Note: the PDK is modified. The flow below ran on IHP SG13G2 with a modified .lib file, in which the cells' delays, pin capacitances and power were randomly rescaled. The results are therefore not those of the original IHP SG13G2. The other PDK files (.lef, .gds, wire RC) are unchanged.

==> src/rtl/turing_pkg.sv <==
// Shared definitions for the single-tape unary Turing machines (adder and
// subtractor): control state encoding, head move codes, default tape width
// and the head-width helper.
package turing_pkg;

  localparam int TAPE_W_DEF = 10;

  typedef enum logic [3:0] {
    IDLE    = 4'd0,
    FIND_A  = 4'd1,
    RUN_A   = 4'd2,
    RUN_B   = 4'd3,
    ERASE_B = 4'd4,
    BACK    = 4'd5,
    SEEK_A  = 4'd6,
    FWD     = 4'd7,
    DONE    = 4'd8
  } state_t;

  typedef enum logic [1:0] {
    LEFT  = 2'd0,
    STAY  = 2'd1,
    RIGHT = 2'd2
  } move_t;

  // Width of a head index for a tape of w cells (at least one bit).
  function automatic int head_w(input int w);
    return (w > 1) ? $clog2(w) : 1;
  endfunction

endpackage

==> src/rtl/turing_tape.sv <==
// Tape storage and read/write head for the unary Turing machines.
// Ports:
//   clk, rstn         clock (rising edge), asynchronous active-high reset
//   i_load, i_din     load a fresh tape image and park the head at cell 0
//   i_wr, i_wdata     write i_wdata into the cell under the head
//   i_move            head move for this step (LEFT/STAY/RIGHT)
//   o_rd              bit under the head
//   o_head            head position
//   o_image           whole tape image
module turing_tape
  import turing_pkg::*;
#(
  parameter int  TAPE_W = TAPE_W_DEF,
  localparam int HW     = head_w(TAPE_W)
) (
  input  logic              clk,
  input  logic              rstn,
  input  logic              i_load,
  input  logic [TAPE_W-1:0] i_din,
  input  logic              i_wr,
  input  logic              i_wdata,
  input  move_t             i_move,
  output logic              o_rd,
  output logic [HW-1:0]     o_head,
  output logic [TAPE_W-1:0] o_image
);

  localparam logic [HW-1:0] HEAD_MAX = HW'(TAPE_W - 1);

  logic [TAPE_W-1:0] r_tape;
  logic [HW-1:0]     r_head;

  always_ff @(posedge clk or posedge rstn) begin
    if (rstn) begin
      r_tape <= '0;
      r_head <= '0;
    end else if (i_load) begin
      r_tape <= i_din;
      r_head <= '0;
    end else begin
      if (i_wr) r_tape[r_head] <= i_wdata;
      // Moves are clamped here as a last line of defence; the controller
      // already guards every move at the tape ends.
      case (i_move)
        LEFT:    if (r_head != '0)       r_head <= r_head - 1'b1;
        RIGHT:   if (r_head != HEAD_MAX) r_head <= r_head + 1'b1;
        default: ;
      endcase
    end
  end

  assign o_rd    = r_tape[r_head];
  assign o_head  = r_head;
  assign o_image = r_tape;

endmodule

==> src/rtl/turing_unary_sub.sv <==
// Unary subtractor Turing machine: tape holds m ones, a 0 separator, then
// n ones. Each round erases the rightmost 1 of B and then the rightmost 1
// of A, leaving m-n ones in place. Running out of A ones while B still has
// ones flags err; a step watchdog also forces DONE with err.
// Ports:
//   clk, rstn   clock (rising edge), asynchronous active-high reset
//   start, din  load din and run (accepted only in IDLE or DONE)
//   busy        machine stepping
//   done        run finished, held until the next accepted start
//   err         underflow or watchdog expiry, valid with done
//   dout        live tape image
//   head        head position
//   steps       busy cycles of the current run
module turing_unary_sub
  import turing_pkg::*;
#(
  parameter int  TAPE_W    = TAPE_W_DEF,
  parameter int  MAX_STEPS = 255,
  localparam int HW        = head_w(TAPE_W)
) (
  input  logic              clk,
  input  logic              rstn,
  input  logic              start,
  input  logic [TAPE_W-1:0] din,
  output logic              busy,
  output logic              done,
  output logic              err,
  output logic [TAPE_W-1:0] dout,
  output logic [HW-1:0]     head,
  output logic [7:0]        steps
);

  localparam logic [HW-1:0] HEAD_MAX  = HW'(TAPE_W - 1);
  localparam logic [8:0]    WD_LIMIT  = 9'(MAX_STEPS);
  localparam logic [7:0]    STEPS_SAT = 8'(MAX_STEPS);

  state_t          r_state;
  state_t          w_state_next;
  logic [HW-1:0]   r_a_start;
  logic [HW-1:0]   r_sep;
  logic [7:0]      r_steps;
  logic            r_err;

  logic            w_load;
  logic            w_wr;
  logic            w_wdata;
  move_t           w_move;
  logic            w_set_a_start;
  logic            w_set_sep;
  logic            w_err_set;
  logic            w_rd;
  logic            w_at_end;
  logic            w_wd_hit;
  logic [HW-1:0]   w_head;
  logic [TAPE_W-1:0] w_image;

  turing_tape #(.TAPE_W(TAPE_W)) u_tape (
    .clk     (clk),
    .rstn    (rstn),
    .i_load  (w_load),
    .i_din   (din),
    .i_wr    (w_wr),
    .i_wdata (w_wdata),
    .i_move  (w_move),
    .o_rd    (w_rd),
    .o_head  (w_head),
    .o_image (w_image)
  );

  assign busy     = (r_state != IDLE) && (r_state != DONE);
  assign done     = (r_state == DONE);
  assign err      = r_err;
  assign dout     = w_image;
  assign head     = w_head;
  assign steps    = r_steps;
  assign w_at_end = (w_head == HEAD_MAX);
  // The busy cycle that would bring steps up to the limit is the last one.
  assign w_wd_hit = busy && (({1'b0, r_steps} + 9'd1) >= WD_LIMIT);

  always_ff @(posedge clk or posedge rstn) begin
    if (rstn) begin
      r_state   <= IDLE;
      r_a_start <= '0;
      r_sep     <= '0;
      r_steps   <= '0;
      r_err     <= 1'b0;
    end else begin
      r_state <= w_state_next;
      if (w_set_a_start) r_a_start <= w_head;
      if (w_set_sep)     r_sep     <= w_head;
      if (w_load) begin
        r_steps <= '0;
        r_err   <= 1'b0;
      end else begin
        if (busy && (r_steps != STEPS_SAT)) r_steps <= r_steps + 8'd1;
        if (w_err_set) r_err <= 1'b1;
      end
    end
  end

  always_comb begin
    w_state_next  = r_state;
    w_load        = 1'b0;
    w_wr          = 1'b0;
    w_wdata       = 1'b0;
    w_move        = STAY;
    w_set_a_start = 1'b0;
    w_set_sep     = 1'b0;
    w_err_set     = 1'b0;

    case (r_state)
      IDLE, DONE: begin
        if (start) begin
          w_load       = 1'b1;
          w_state_next = FIND_A;
        end
      end
      FIND_A: begin
        if (w_rd) begin
          w_set_a_start = 1'b1;
          w_state_next  = RUN_A;
        end else if (w_at_end) begin
          w_state_next = DONE;
        end else begin
          w_move = RIGHT;
        end
      end
      RUN_A: begin
        if (w_rd) begin
          if (w_at_end) w_state_next = DONE;
          else          w_move       = RIGHT;
        end else begin
          w_set_sep = 1'b1;
          if (w_at_end) begin
            w_state_next = DONE;
          end else begin
            w_move       = RIGHT;
            w_state_next = RUN_B;
          end
        end
      end
      RUN_B: begin
        if (w_rd) begin
          if (!w_at_end) begin
            w_move = RIGHT;
          end else begin
            // B reaches the last cell: erase it here, no ERASE_B visit.
            w_wr         = 1'b1;
            w_move       = LEFT;
            w_state_next = BACK;
          end
        end else if (w_head == r_sep + 1'b1) begin
          w_state_next = DONE;
        end else begin
          w_move       = LEFT;
          w_state_next = ERASE_B;
        end
      end
      ERASE_B: begin
        w_wr         = 1'b1;
        w_move       = LEFT;
        w_state_next = BACK;
      end
      BACK: begin
        w_move = LEFT;
        if (w_head == r_sep) w_state_next = SEEK_A;
      end
      SEEK_A: begin
        if (w_rd) begin
          w_wr         = 1'b1;
          w_move       = RIGHT;
          w_state_next = FWD;
        end else if (w_head == r_a_start) begin
          w_err_set    = 1'b1;
          w_state_next = DONE;
        end else begin
          w_move = LEFT;
        end
      end
      FWD: begin
        w_move = RIGHT;
        if (w_head == r_sep) w_state_next = RUN_B;
      end
      default: w_state_next = IDLE;
    endcase

    // Watchdog overrides whatever the machine wanted to do on this step.
    if (w_wd_hit) begin
      w_state_next = DONE;
      w_err_set    = 1'b1;
      w_wr         = 1'b0;
      w_move       = STAY;
    end
  end

endmodule

==> config.mk <==
export PLATFORM = ihp-sg13g2
export DESIGN_NAME = turing_unary_sub
export DESIGN_NICKNAME = d
export VERILOG_FILES = /design/src/rtl/turing_pkg.sv /design/src/rtl/turing_tape.sv /design/src/rtl/turing_unary_sub.sv
export SDC_FILE = /design/constraint.sdc
export NUM_CORES = 1
export LEC_CHECK = 0
export BUFFER_PORTS_ARGS = -buffer_cell sg13g2_buf_2
export CAP_MARGIN = 10
export CELL_PAD_IN_SITES_DETAIL_PLACEMENT = 0
export CELL_PAD_IN_SITES_GLOBAL_PLACEMENT = 1
export CORE_ASPECT_RATIO = 1.2
export CORE_MARGIN = 20
export CORE_UTILIZATION = 49
export DETAILED_ROUTE_END_ITERATION = 7
export GPL_TIMING_DRIVEN = 0
export LIB_FILES = /design/modified/sg13g2_stdcell_typ_1p20V_25C.lib
export PLACE_DENSITY_LB_ADDON = 0.1
export REMOVE_ABC_BUFFERS = 1
export SLEW_MARGIN = 0
export SYNTH_ARGS = -nofsm -noshare
export SYNTH_HDL_FRONTEND = slang
export SYNTH_SLANG_ARGS = --single-unit
==> constraint.sdc <==
create_clock -name clk -period 2.56 [get_ports clk]
set_input_delay 0.384 -clock clk [delete_from_list [all_inputs] [get_ports clk]]
set_output_delay 0.384 -clock clk [all_outputs]
set_load 0.02 [all_outputs]
==> ihp-sg13g2_excerpts/config.mk <==
# From ihp-sg13g2/config.mk (excerpt)
# A value set with ?= is a default, which the design's own settings replace.
export DONT_USE_CELLS += \
sg13g2_lgcp_1 \
sg13g2_sighold \
sg13g2_slgcp_1 \
sg13g2_dfrbp_2
export MIN_ROUTING_LAYER    ?= Metal2
export MAX_ROUTING_LAYER    ?= Metal5
==> ihp-sg13g2_excerpts/tech.lef <==
# From ihp-sg13g2/lef/sg13g2_tech.lef (excerpt)
LAYER Metal2
  TYPE ROUTING ;
  DIRECTION VERTICAL ;
  PITCH 0.48 ;
  WIDTH 0.20 ;
END Metal2
LAYER Metal3
  TYPE ROUTING ;
  DIRECTION HORIZONTAL ;
  PITCH 0.42 ;
  WIDTH 0.20 ;
END Metal3
LAYER Metal4
  TYPE ROUTING ;
  DIRECTION VERTICAL ;
  PITCH 0.48 ;
  WIDTH 0.20 ;
END Metal4
LAYER Metal5
  TYPE ROUTING ;
  DIRECTION HORIZONTAL ;
  PITCH 0.42 ;
  WIDTH 0.20 ;
END Metal5
# From ihp-sg13g2/lef/sg13g2_stdcell.lef (excerpt)
SITE CoreSite
  CLASS CORE ;
  SIZE 0.48 BY 3.78 ;
END CoreSite
==> ihp-sg13g2_excerpts/setRC.tcl <==
# From ihp-sg13g2/setRC.tcl (excerpt)
# kohm/um and pF/um, for estimates until the routed wires are extracted.
set_layer_rc -layer Metal2 -resistance 2.53519E-03 -capacitance 1.69121E-04
set_layer_rc -layer Metal3 -resistance 1.54329E-03 -capacitance 1.82832E-04
set_layer_rc -layer Metal4 -resistance 6.31424E-04 -capacitance 1.66454E-04
set_layer_rc -layer Metal5 -resistance 6.84051E-04 -capacitance 8.57431E-05
set_wire_rc -signal -resistance 2.07259E-03 -capacitance 1.73072E-04
set_wire_rc -clock -resistance 2.48603E-03 -capacitance 1.44812E-04
==> ihp-sg13g2_excerpts/modified/cells.lib <==
/* modified .lib: these are not the original PDK's values */
/* An excerpt, not the whole library; the values are the modified ones that the flow read. Cells:
   for some kinds of gate, the type with the most instances after synthesis. It also covers part of
   the worst setup path after synthesis. Delay tables are given for some arcs of that path, cut to
   the rows and columns near its slews and loads. Of an arc's conditions, only those that set its
   delay on the path are kept. Further tables are examples, with their first few index points only.
   Other cells, attributes and tables are omitted. */
/* /design/modified/sg13g2_stdcell_typ_1p20V_25C.lib (modified) */
library (sg13g2_stdcell_typ_1p20V_25C) {
  delay_model : table_lookup;
  capacitive_load_unit (1,pf);
  leakage_power_unit : "1pW";
  time_unit : "1ns";
  voltage_unit : "1V";
  input_threshold_pct_fall : 50;
  input_threshold_pct_rise : 50;
  nom_voltage : 1.2;
  output_threshold_pct_fall : 50;
  output_threshold_pct_rise : 50;
  slew_lower_threshold_pct_fall : 20;
  slew_lower_threshold_pct_rise : 20;
  slew_upper_threshold_pct_fall : 80;
  slew_upper_threshold_pct_rise : 80;
  power_lut_template (POWER_7x7ds1) {
    variable_1 : input_transition_time;
    variable_2 : total_output_net_capacitance;
  }
  lu_table_template (TIMING_DELAY_7x7ds1) {
    variable_1 : input_net_transition;
    variable_2 : total_output_net_capacitance;
  }
  power_lut_template (passive_POWER_7x1ds1) {
    variable_1 : input_transition_time;
  }
  cell (sg13g2_a21o_1) {
    area : 12.7008;
    pin (X) {
      direction : "output";
      function : "((A1*A2)+B1)";
      max_capacitance : 0.3;
      timing () {
        related_pin : "B1";
        timing_sense : positive_unate;
        timing_type : combinational;
        when : "(A1 * !A2)";
        cell_rise (TIMING_DELAY_7x7ds1) {
          index_1 ("0.174, 0.3294");
          index_2 ("0.001, 0.0234");
          values ( \
            "0.074658, 0.123084", \
            "0.0951186, 0.146825" \
          );
        }
      }
    }
    pin (A1) {
      direction : "input";
      capacitance : 0.00364156;
    }
    pin (A2) {
      direction : "input";
      capacitance : 0.00376184;
    }
    pin (B1) {
      direction : "input";
      capacitance : 0.00352638;
    }
  }
  cell (sg13g2_a21oi_1) {
    area : 9.072;
    cell_leakage_power : 165.992;
    pin (Y) {
      direction : "output";
      function : "!((A1*A2)+B1)";
      max_capacitance : 0.3;
    }
    pin (A1) {
      direction : "input";
      capacitance : 0.00403865;
    }
    pin (A2) {
      direction : "input";
      capacitance : 0.00408632;
    }
    pin (B1) {
      direction : "input";
      capacitance : 0.00385691;
    }
  }
  cell (sg13g2_and2_1) {
    area : 9.072;
    cell_leakage_power : 293.109;
    pin (X) {
      direction : "output";
      function : "(A*B)";
      max_capacitance : 0.3;
    }
    pin (A) {
      direction : "input";
      capacitance : 0.00294937;
    }
    pin (B) {
      direction : "input";
      capacitance : 0.0029419;
    }
  }
  cell (sg13g2_and4_1) {
    area : 14.5152;
    pin (X) {
      direction : "output";
      function : "(A*B*C*D)";
      max_capacitance : 0.3;
      timing () {
        related_pin : "B";
        timing_sense : positive_unate;
        timing_type : combinational;
        cell_rise (TIMING_DELAY_7x7ds1) {
          index_1 ("0.0186, 0.0966");
          index_2 ("0.001, 0.0234");
          values ( \
            "0.0867564, 0.143342", \
            "0.106791, 0.163571" \
          );
        }
      }
    }
    pin (A) {
      direction : "input";
      capacitance : 0.00274893;
    }
    pin (B) {
      direction : "input";
      capacitance : 0.00289512;
    }
    pin (C) {
      direction : "input";
      capacitance : 0.00288978;
    }
    pin (D) {
      direction : "input";
      capacitance : 0.00289901;
    }
  }
  cell (sg13g2_buf_1) {
    area : 7.2576;
    cell_leakage_power : 115.833;
    pin (X) {
      direction : "output";
      function : "A";
      max_capacitance : 0.3;
    }
    pin (A) {
      direction : "input";
      capacitance : 0.0027387;
    }
  }
  cell (sg13g2_buf_16) {
    area : 45.36;
    pin (X) {
      direction : "output";
      function : "A";
      max_capacitance : 4.8;
      timing () {
        related_pin : "A";
        timing_sense : positive_unate;
        timing_type : combinational;
        cell_rise (TIMING_DELAY_7x7ds1) {
          index_1 ("0.0186, 0.0966, 0.174");
          index_2 ("0.001, 0.3744");
          values ( \
            "0.0453354, 0.105253", \
            "0.0758241, 0.136709", \
            "0.0956011, 0.158118" \
          );
        }
      }
    }
    pin (A) {
      direction : "input";
      capacitance : 0.0206304;
    }
  }
  cell (sg13g2_dfrbpq_1) {
    area : 48.9888;
    cell_leakage_power : 740.248;
    pin (Q) {
      direction : "output";
      function : "IQ";
      max_capacitance : 0.3;
      timing () {
        related_pin : "CLK";
        timing_sense : non_unate;
        timing_type : rising_edge;
        cell_rise (TIMING_DELAY_7x7ds1) {
          index_1 ("0.0186, 0.0966, 0.174");
          index_2 ("0.039, 0.0648, 0.108");
          values ( \
            "0.235736, 0.2997, 0.406093", \
            "0.269789, 0.333435, 0.439898", \
            "0.292517, 0.356153, 0.462583" \
          );
        }
      }
    }
    pin (CLK) {
      direction : "input";
      capacitance : 0.00382216;
      internal_power () {
        rise_power (passive_POWER_7x1ds1) {
          index_1 ("0.0186, 0.0966");
          values ( \
            "0.0121515, 0.0117266" \
          );
        }
      }
    }
    pin (D) {
      direction : "input";
      capacitance : 0.00195908;
    }
    pin (RESET_B) {
      direction : "input";
      capacitance : 0.00701959;
    }
    ff (IQ,IQN) {
      clear : "RESET_B'";
      clocked_on : "CLK";
      next_state : "D";
    }
  }
  cell (sg13g2_inv_1) {
    area : 5.4432;
    cell_leakage_power : 112.146;
    pin (Y) {
      direction : "output";
      function : "!(A)";
      max_capacitance : 0.3;
      timing () {
        related_pin : "A";
        timing_sense : negative_unate;
        timing_type : combinational;
        cell_rise (TIMING_DELAY_7x7ds1) {
          index_1 ("0.0186, 0.0966, 0.174");
          index_2 ("0.001, 0.0234");
          values ( \
            "0.0158348, 0.0653706", \
            "0.0306717, 0.0980818", \
            "0.0380837, 0.123993" \
          );
        }
      }
    }
    pin (A) {
      direction : "input";
      capacitance : 0.00286745;
    }
  }
  cell (sg13g2_mux2_1) {
    area : 18.144;
    cell_leakage_power : 302.997;
    pin (X) {
      direction : "output";
      function : "(!S*A0)+(S*A1)";
      max_capacitance : 0.3;
      timing () {
        related_pin : "S";
        timing_sense : negative_unate;
        timing_type : combinational;
        when : "(A0 * !A1)";
        cell_fall (TIMING_DELAY_7x7ds1) {
          index_1 ("0.0186, 0.0966");
          index_2 ("0.001, 0.0234, 0.039");
          values ( \
            "0.0914806, 0.135091, 0.158935", \
            "0.113515, 0.157078, 0.181002" \
          );
        }
      }
      internal_power () {
        related_pin : "S";
        rise_power (POWER_7x7ds1) {
          index_1 ("0.0186, 0.0966, 0.174");
          index_2 ("0.001, 0.0234");
          values ( \
            "0.00635374, 0.00662016", \
            "0.0062898, 0.00654271", \
            "0.00626796, 0.00647131" \
          );
        }
      }
    }
    pin (A0) {
      direction : "input";
      capacitance : 0.00286397;
    }
    pin (A1) {
      direction : "input";
      capacitance : 0.00297115;
    }
    pin (S) {
      direction : "input";
      capacitance : 0.00520182;
    }
  }
  cell (sg13g2_nand2_1) {
    area : 7.2576;
    cell_leakage_power : 176.303;
    pin (Y) {
      direction : "output";
      function : "!(A*B)";
      max_capacitance : 0.3;
    }
    pin (A) {
      direction : "input";
      capacitance : 0.00346312;
    }
    pin (B) {
      direction : "input";
      capacitance : 0.00357374;
    }
  }
  cell (sg13g2_nand3_1) {
    area : 9.072;
    pin (Y) {
      direction : "output";
      function : "!(A*B*C)";
      max_capacitance : 0.3;
      timing () {
        related_pin : "C";
        timing_sense : negative_unate;
        timing_type : combinational;
        cell_rise (TIMING_DELAY_7x7ds1) {
          index_1 ("0.0186, 0.0966");
          index_2 ("0.001, 0.0234");
          values ( \
            "0.0207152, 0.0632901", \
            "0.0407574, 0.0921307" \
          );
        }
      }
    }
    pin (A) {
      direction : "input";
      capacitance : 0.00345572;
    }
    pin (B) {
      direction : "input";
      capacitance : 0.00361139;
    }
    pin (C) {
      direction : "input";
      capacitance : 0.003575;
    }
  }
  cell (sg13g2_nor2_1) {
    area : 7.2576;
    cell_leakage_power : 139.311;
    pin (Y) {
      direction : "output";
      function : "!(A+B)";
      max_capacitance : 0.3;
    }
    pin (A) {
      direction : "input";
      capacitance : 0.00428736;
    }
    pin (B) {
      direction : "input";
      capacitance : 0.00411587;
    }
  }
  cell (sg13g2_nor4_2) {
    area : 21.7728;
    pin (Y) {
      direction : "output";
      function : "!(A+B+C+D)";
      max_capacitance : 0.6;
      timing () {
        related_pin : "C";
        timing_sense : negative_unate;
        timing_type : combinational;
        cell_fall (TIMING_DELAY_7x7ds1) {
          index_1 ("0.0186, 0.0966, 0.174");
          index_2 ("0.001, 0.0468");
          values ( \
            "0.0162534, 0.0473979", \
            "0.0332753, 0.0751813", \
            "0.0427949, 0.0966048" \
          );
        }
      }
    }
    pin (A) {
      direction : "input";
      capacitance : 0.00812002;
    }
    pin (B) {
      direction : "input";
      capacitance : 0.0080612;
    }
    pin (C) {
      direction : "input";
      capacitance : 0.0079976;
    }
    pin (D) {
      direction : "input";
      capacitance : 0.0078029;
    }
  }
  cell (sg13g2_o21ai_1) {
    area : 9.072;
    cell_leakage_power : 271.01;
    pin (Y) {
      direction : "output";
      function : "!((A1+A2)*B1)";
      max_capacitance : 0.3;
      timing () {
        related_pin : "A2";
        timing_sense : negative_unate;
        timing_type : combinational;
        cell_rise (TIMING_DELAY_7x7ds1) {
          index_1 ("0.0186, 0.0966");
          index_2 ("0.0234, 0.039");
          values ( \
            "0.147128, 0.22014", \
            "0.171355, 0.244607" \
          );
        }
      }
      internal_power () {
        related_pin : "B1";
        rise_power (POWER_7x7ds1) {
          index_1 ("0.0186, 0.0966, 0.174");
          index_2 ("0.001, 0.0234");
          values ( \
            "0.00131187, 0.00170969", \
            "0.00119306, 0.00152686", \
            "0.00130792, 0.0014148" \
          );
        }
      }
    }
    pin (A1) {
      direction : "input";
      capacitance : 0.00340527;
    }
    pin (A2) {
      direction : "input";
      capacitance : 0.00337401;
    }
    pin (B1) {
      direction : "input";
      capacitance : 0.00324173;
    }
  }
  cell (sg13g2_or2_1) {
    area : 9.072;
    cell_leakage_power : 181.534;
    pin (X) {
      direction : "output";
      function : "(A+B)";
      max_capacitance : 0.3;
      timing () {
        related_pin : "A";
        timing_sense : positive_unate;
        timing_type : combinational;
        cell_rise (TIMING_DELAY_7x7ds1) {
          index_1 ("0.0186, 0.0966");
          index_2 ("0.001, 0.0234");
          values ( \
            "0.0377657, 0.0819685", \
            "0.0626654, 0.107219" \
          );
        }
      }
    }
    pin (A) {
      direction : "input";
      capacitance : 0.00338219;
    }
    pin (B) {
      direction : "input";
      capacitance : 0.00314705;
    }
  }
  cell (sg13g2_xor2_1) {
    area : 14.5152;
    cell_leakage_power : 188.513;
    pin (X) {
      direction : "output";
      function : "(A^B)";
      max_capacitance : 0.3;
      timing () {
        related_pin : "A";
        timing_sense : non_unate;
        timing_type : combinational;
        cell_rise (TIMING_DELAY_7x7ds1) {
          index_1 ("0.0186, 0.0966");
          index_2 ("0.001, 0.0234");
          values ( \
            "0.0499173, 0.162067", \
            "0.0742387, 0.190202" \
          );
        }
      }
    }
    pin (A) {
      direction : "input";
      capacitance : 0.00833064;
    }
    pin (B) {
      direction : "input";
      capacitance : 0.00744663;
    }
  }
}
# results with the modified .lib
; Word level (Yosys, flattened, before mapping)
; Cells that the tools add are included.
[totals]
wordCells = 107
n_memories = 0
latch_bits = 0
input_bits = 13
ff_bits = 35
out_inout_bits = 25
ram_bits = 0
romBits = 0
[classes]
n_mul = 0
add_sub_neg = 5
magnitude_cmp = 3
n_reduce_logical = 16
shift = 0
eq_ne = 23
bitwise_logic = 2
n_mux = 51
div = 0
[ops]
columns = operator, n
row1 = $mux 4, 16
row2 = $pmux 4 s8, 1
row3 = $mux 10, 2
row4 = $mux 1, 19
row5 = $eq 4x3->1 const B, 4
row6 = $mux 8, 2
row7 = $eq 4x4->1, 3
row8 = $mux 2, 6
row9 = $ne 4x4->1 const B, 3
row10 = $pmux 2 s6, 1
row11 = $and 10x10->10, 1
row12 = $not 10->10, 1
row13 = $add 8x1->9 const B, 1
row14 = $ge 9x8->1 const B, 1
row15 = $ne 3x3->1 const B, 3
row16 = $add 4x1->4 const B, 2
row17 = $add 8x1->8 const B, 1
row18 = $eq 4x2->1 const B, 2
row19 = $eq 4x4->1 const B, 2
row20 = $ne 8x8->1 const B, 1
row21 = $pmux 4 s2, 1
row22 = $reduce_bool 4->1, 2
row23 = $ne 3x1->1 const B, 2
row24 = $reduce_bool 2->1, 3
row25 = 16 further kinds, 20

; Depth between registers and ports, before layout
[logic_depth]
depth_word = 9
mapped_depth = 13
depth_no_buf = 9

; Modules after synthesis
; From an unflattened synthesis, not the netlist that was laid out.
[hier_totals]
cells_unflattened = 286
hier_area_um2 = 4343.1
[modules_own_cells]
columns = mod, instances, cells_per_inst, area_per_inst_um2
row1 = turing_unary_sub, 1, 166, 2501.9
row2 = turing_tape, 1, 120, 1841.2

; Worst setup path before layout
; No wires, ideal clock.
[synth_timing]
kind = reg2reg
startpoint = reg u_tape.r_head[1] (netlist: u_tape.o_head[1])
endpoint = reg u_tape.r_head[3] (netlist: u_tape.o_head[3])
n_path_buf = 2
arrival_ps = 1147
setup_time_ps = 102
path_stages_with_launch = 12
required_ps = 2458
synth_period_minus_slack_ps = 1250
path_slack_ps = 1310
path_cell_list = dfrbpq_1 > buf_16 > mux2_1 > nand3_1 > and4_1 > buf_2 > and2_2 > and4_1 > nor4_2 > o21ai_1 > a21o_1 > a21o_1
[synth_via]
elab_chain_len = 8
word_cells_on_any_way = 28
[synth_lines]
columns = item, line
row1 = from (decl), turing_tape.sv:31  ; logic [HW-1:0] r_head;
row2 = from (signal assigned), turing_tape.sv:45  ; LEFT: if (r_head != '0) r_head <= r_head - 1'b1;
row3 = from (signal assigned), turing_tape.sv:46  ; RIGHT: if (r_head != HEAD_MAX) r_head <= r_head + 1'b1;
row4 = $bmux 1 s4 (tied with other cells), turing_tape.sv:52  ; assign o_rd = r_tape[r_head];
row5 = $mux 1 (implied by the code) (tied with other cells), turing_tape.sv:52
row6 = "$mux 2, on equally long branches", "turing_unary_sub.sv:119, turing_unary_sub.sv:143, turing_unary_sub.sv:169"
row7 = $pmux 2 s6, turing_unary_sub.sv:111  ; case (r_state)
row8 = $mux 2, turing_unary_sub.sv:188  ; if (w_wd_hit) begin
row9 = $eq 2x2->1 / $logic_not 2->1 (equally long branches), turing_tape.sv:44  ; case (i_move)
row10 = $ne 3x1->1 (no line) (tied with other cells), --
row11 = $reduce_and 3->1 (no line) / $mux 4 (equally long branches), --
; Parallel ways exist; a longest one is shown, timed or not. The select of a mux whose other input is x is not followed.
; A chain may end at the register's enable or synchronous reset.

; Worst setup path in the final report
[layout_timing]
startpoint = reg u_tape.r_head[0] (netlist: u_tape.o_head[0])
endpoint = reg u_tape.r_tape[6] (netlist: u_tape.o_image[6])
[layout_via]
elab_chain_len = 8
word_cells_on_any_way = 18
[layout_lines]
columns = item, line
row1 = $lt 4x5->1 (implied by the code) / $ge 4x1->1 (equally long branches), turing_tape.sv:41  ; if (i_wr) r_tape[r_head] <= i_wdata;
row2 = $logic_and 1x1->1 (implied by the code), turing_tape.sv:41
row3 = $mux 1 (implied by the code), turing_tape.sv:41
row4 = $demux 1 s4, turing_tape.sv:41
row5 = $not 10->10 (no line), --
row6 = $and 10x10->10 (no line), --
row7 = $mux 10, turing_tape.sv:41
row8 = $mux 10, turing_tape.sv:37  ; end else if (i_load) begin
row9 = to (signal assigned), turing_tape.sv:38  ; r_tape <= i_din;
row10 = "to (signal, indexed assignment)", turing_tape.sv:41
row11 = to (decl), turing_tape.sv:30  ; logic [TAPE_W-1:0] r_tape;
; Parallel ways exist; a longest one is shown, timed or not. The select of a mux whose other input is x is not followed.

; Use of the excerpt's cells after synthesis
[synth_cells_by_type]
columns = cell_type, n, total_area_um2
row1 = dfrbpq_1, 35, 1714.6
row2 = o21ai_1, 31, 281.2
row3 = nor2_1, 26, 188.7
row4 = inv_1, 21, 114.3
row5 = nand2_1, 20, 145.2
row6 = a21oi_1, 18, 163.3
row7 = mux2_1, 13, 235.9
row8 = xor2_1, 8, 116.1
row9 = a21o_1, 7, 88.9
row10 = nand3_1, 7, 63.5
row11 = buf_1, 6, 43.5
row12 = and2_1, 5, 45.4
row13 = or2_1, 5, 45.4
row14 = buf_16, 3, 136.1
row15 = nor4_2, 3, 65.3
row16 = and4_1, 2, 29.0
row17 = other types (19), 72, 856.2
row18 = total, 282, 4332.6

; Cell delays on the worst setup path before layout
; No wires, ideal clock.
[synth_launch]
kind = reg2reg
launch_clk_at_ns = 0.0000
[synth_arcs]
columns = cell_type, pins, edge_in_out, input_transition_ns, load_cap_pF, arc_delay_ns, t_out_ns
row1 = dfrbpq_1, CLK->Q, rise->rise, 0.0000, 0.0410, 0.2325, 0.2325
row2 = buf_16, A->X, rise->rise, 0.1544, 0.0598, 0.1004, 0.3329
row3 = mux2_1, S->X, rise->fall, 0.0282, 0.0034, 0.0989, 0.4318
row4 = nand3_1, C->Y, fall->rise, 0.0249, 0.0029, 0.0261, 0.4579
row5 = and4_1, B->X, rise->rise, 0.0217, 0.0032, 0.0932, 0.5511
row6 = buf_2, A->X, rise->rise, 0.0270, 0.0221, 0.0748, 0.6259
row7 = and2_2, B->X, rise->rise, 0.0455, 0.0213, 0.0902, 0.7161
row8 = and4_1, B->X, rise->rise, 0.0416, 0.0080, 0.1105, 0.8265
row9 = nor4_2, C->Y, rise->fall, 0.0404, 0.0099, 0.0277, 0.8542
row10 = o21ai_1, A2->Y, fall->rise, 0.0224, 0.0237, 0.1495, 1.0037
row11 = a21o_1, B1->X, rise->rise, 0.1797, 0.0038, 0.0815, 1.0852
row12 = a21o_1, A2->X, rise->rise, 0.0245, 0.0020, 0.0622, 1.1475
[synth_path_end]
arrival_ns = 1.1475
required_ns = 2.4579
path_slack_ns = 1.3104

# results with the modified .lib
==> flow_metrics.env <==
export IMPL_status="finished clean"
export IMPL_fmax_ghz=0.5805
export IMPL_layout_drive_gt1_share=0.1691
export IMPL_hold_path_class="reg -> reg"
export IMPL_overflow=0
export IMPL_fin_ws_ns=0.8374
export IMPL_cp_num_cells=13
export IMPL_crit_path_frequent_cell="buf_1"
export IMPL_pwr_share_seq=0.409
export IMPL_antenna_found_initial=0
export IMPL_final_nets=359
export IMPL_grt_max_degree=9
export IMPL_avgRoutedWirePerCell_um=24.20
export IMPL_p_comb_frac=0.495
export IMPL_power_frac_clock=0.095
export IMPL_period_share=0.6729
export IMPL_fp_dieArea_um2=18000
export IMPL_io_pins=38
export IMPL_cts_buffers=9
export IMPL_ir_worst_vdd_mv=3.988
export IMPL_dpl_hpwl_um=6452
export IMPL_tns_ns=0
export IMPL_critical_path_endpoint="u_tape.o_image[6]$_DFFE_PP0P_"
export IMPL_drv_slew=0
export IMPL_cts_max_level=3
export IMPL_synth_seq_cells=35
export IMPL_power_leakage_nw=352.2
export IMPL_vias=2180
export IMPL_drt_iter0_drc=121
export IMPL_final_core_util=0.5735
export IMPL_coreArea_um2=8397
export IMPL_worstMarginPinSlew_ns=0.2896
export IMPL_syn_inst=282
export IMPL_gp_congestion=0.5088
export IMPL_setup_viol=0
export IMPL_crit_buf_inv=4
export IMPL_syn_area_per_cell_um2=15.36
export IMPL_worst_setup_path_start_kind="flip-flop"
export IMPL_p_int_mw=1.981
export IMPL_synth_top_cell_area_share=0.3957
export IMPL_p_switching_mw=1.362
export IMPL_clockBufferDepth=2
export IMPL_routed_wl_um=8445
export IMPL_total_power_mw=3.343
export IMPL_postRouteAntennaNets=0
export IMPL_cp_top_family="buffers and inverters"
export IMPL_tap_cell_count=0
export IMPL_drc_errors=0
export IMPL_ys_top_cells_by_area="dfrbpq_1, o21ai_1, mux2_1, nor2_1, a21oi_1"
export IMPL_clkTransAtPathRegs_ns=0.04
export IMPL_cp_slowest_cell="buf_1"
export IMPL_cts_setup_buffers=0
export IMPL_start_util=0.5160
export IMPL_cts_hold_buffers=0
export IMPL_worst_hold_slack_ns=0.2558
export IMPL_switching_share=0.4074
export IMPL_worstSetupEndpointType="flip-flop"
export IMPL_routed_via_density=6.246
export IMPL_cp_startpoint="u_tape.o_head[0]$_DFFE_PP0P_"
export IMPL_n_fill_cell=498
export IMPL_reg2reg_to="u_tape.o_image[6]$_DFFE_PP0P_"
export IMPL_drv_fanout=0
export IMPL_cts_sinks=35
export IMPL_relSlewSlack=0.8845
export IMPL_rrSetupSlack_ns=0.84
export IMPL_p_per_area_nw_per_um2=694.3
export IMPL_n_antenna_cell=0
export IMPL_clk_latency_ns=0.19
export IMPL_tritoncts="done"
export IMPL_dp_slack_ns=0.8660
export IMPL_regToRegStartpoint="u_tape.o_head[0]$_DFFE_PP0P_"
export IMPL_area_growth_pct=11.14
export IMPL_synth_seq_area_share=0.3957
export IMPL_cp_required_ns=2.64
export IMPL_synth_top_area_cell="dfrbpq_1"
export IMPL_dr_pass1_iters=5
export IMPL_io_buffers=37
export IMPL_std_cell_rows=26
export IMPL_rr_worst_depth=13
export IMPL_die_w_um=125.8
export IMPL_final_hold_viol_count=0
export IMPL_cpPeakStageDelay_ns=0.20
export IMPL_cts_root_buf="buf_4"
export IMPL_grt_usage=0.06616
export IMPL_max_cap_violations=0
export IMPL_syn_area_um2=4333
export IMPL_yosysWarnings=1
export IMPL_cp_arrival_ns=1.80
export IMPL_die_h_um=143.0
export IMPL_crit_type="reg -> reg"
export IMPL_crit_chain="buf_1 -> buf_1 -> mux2_1 -> nand3b_1 -> and4_1 -> and2_2 -> buf_1 -> nand2_1 -> a221oi_1 -> or2_1 -> buf_1 -> o21ai_1 -> o21ai_1"
export IMPL_finalClockSkew_ns=0.003815
export IMPL_grt_pass1_vias=2146
export IMPL_period_needed_ns=1.723
export IMPL_crit_path_max_fanout=8
export IMPL_grt_pass1_wl_um=13160
export IMPL_cts_resized=0
export IMPL_synth_cell_types=35
export IMPL_rsz0062_at_grt="false"
kinds of logic after synthesis:
group | Yosys count | share of synthesized area
AO/OA/AOI/OAI | 71 | 0.1683
XOR/XNOR | 12 | 0.04020
buffers and inverters | 38 | 0.09464
flip-flops | 35 | 0.3957
multiplexers | 13 | 0.05444
AND/OR/NAND/NOR | 113 | 0.2467
per-stage QoR:
stage               instance area [µm²]  std cells
finish                             4815        349
global route                       4815        349
CTS                                4815        349
detailed placement                 4612        335
global placement                   4373        302
floorplan                          4037        265
final cells by class:
class | instances | area (µm²) | share of cell area
clock buffer | 14 | 203.2 | 0.04220
inverter | 21 | 114.3 | 0.02374
multi-input combinational | 209 | 2208 | 0.4586
sequential | 35 | 1715 | 0.3561
timing repair buffer | 70 | 575.2 | 0.1194
tightest hold or removal path, stage by stage, from the launching register on:
cell	delay (ns)
dfrbpq_1	0.17
o21ai_1	0.03
o21ai_1	0.03
per-layer routing:
layer / track usage / routed length [µm] / vias to the layer above
Metal1: - / - / 1142
Metal2: 0.1676 / 4325 / 975
Metal4: 0.001078 / 340 / 2
Metal3: 0.1047 / 3763 / 61
Metal5: 0 / 16 / -
synth_stat cells (all sizes together):
cell type and instances:
dfrbpq 35, o21ai 31, nor2 27, inv 21, nand2 21, a21oi 19
buf 17, mux2 13, a221oi 8, nand3b 8, nor2b 8, nor4 8
xor2 8, a21o 7, nand3 7, a22oi 6, and2 6, nand4 6
nand2b 5, nor3 5, or2 5, xnor2 4, and3 3, and4 2
or3 1, or4 1
cell usage in the layout, fill, tap and decap left out, types with 8 or more instances in the layout:
cell / Yosys / routed
a21oi_1: 18 / 18
a221oi_1: 8 / 8
buf_1: 6 / 33
buf_2: 5 / 37
buf_4: 0 / 14
dfrbpq_1: 35 / 35
inv_1: 21 / 21
mux2_1: 13 / 13
nand2_1: 20 / 20
nand3b_1: 8 / 8
nor2_1: 26 / 26
o21ai_1: 31 / 31
xor2_1: 8 / 8
power groups by stage:
stage / sequential (mW) / combinational (mW) / clock, mW
after floorplan: 1.57 / 1.01 / 0
after global placement: 1.55 / 1.40 / 0
after detailed placement: 1.38 / 1.65 / 0
after CTS: 1.37 / 1.66 / 0.326
after global routing: 1.39 / 1.81 / 0.345
final: 1.37 / 1.66 / 0.319
sequential cells by signal (all words and copies together) (netlist names):
register	count
err	1
r_state	4
u_tape.o_head	4
steps	8
u_tape.o_image	10
r_a_start	4
r_sep	4
worst min-delay path by stage:
| stage | start | end | slack [ns] | cells past startpoint |
|---|---|---|---|---|
| finish | u_tape.o_image[8]$_DFFE_PP0P_ | u_tape.o_image[8]$_DFFE_PP0P_ | 0.26 | 2 |
| global route | u_tape.o_image[8]$_DFFE_PP0P_ | u_tape.o_image[8]$_DFFE_PP0P_ | 0.27 | 2 |
| CTS | u_tape.o_image[6]$_DFFE_PP0P_ | u_tape.o_image[6]$_DFFE_PP0P_ | 0.26 | 2 |
| detailed placement | u_tape.o_image[5]$_DFFE_PP0P_ | u_tape.o_image[5]$_DFFE_PP0P_ | 0.25 | 2 |
| global placement | u_tape.o_image[8]$_DFFE_PP0P_ | u_tape.o_image[8]$_DFFE_PP0P_ | 0.24 | 2 |
| floorplan | r_sep[2]$_DFFE_PP0P_ | r_sep[2]$_DFFE_PP0P_ | 0.25 | 2 |
(Power assumes the default switching activity.)
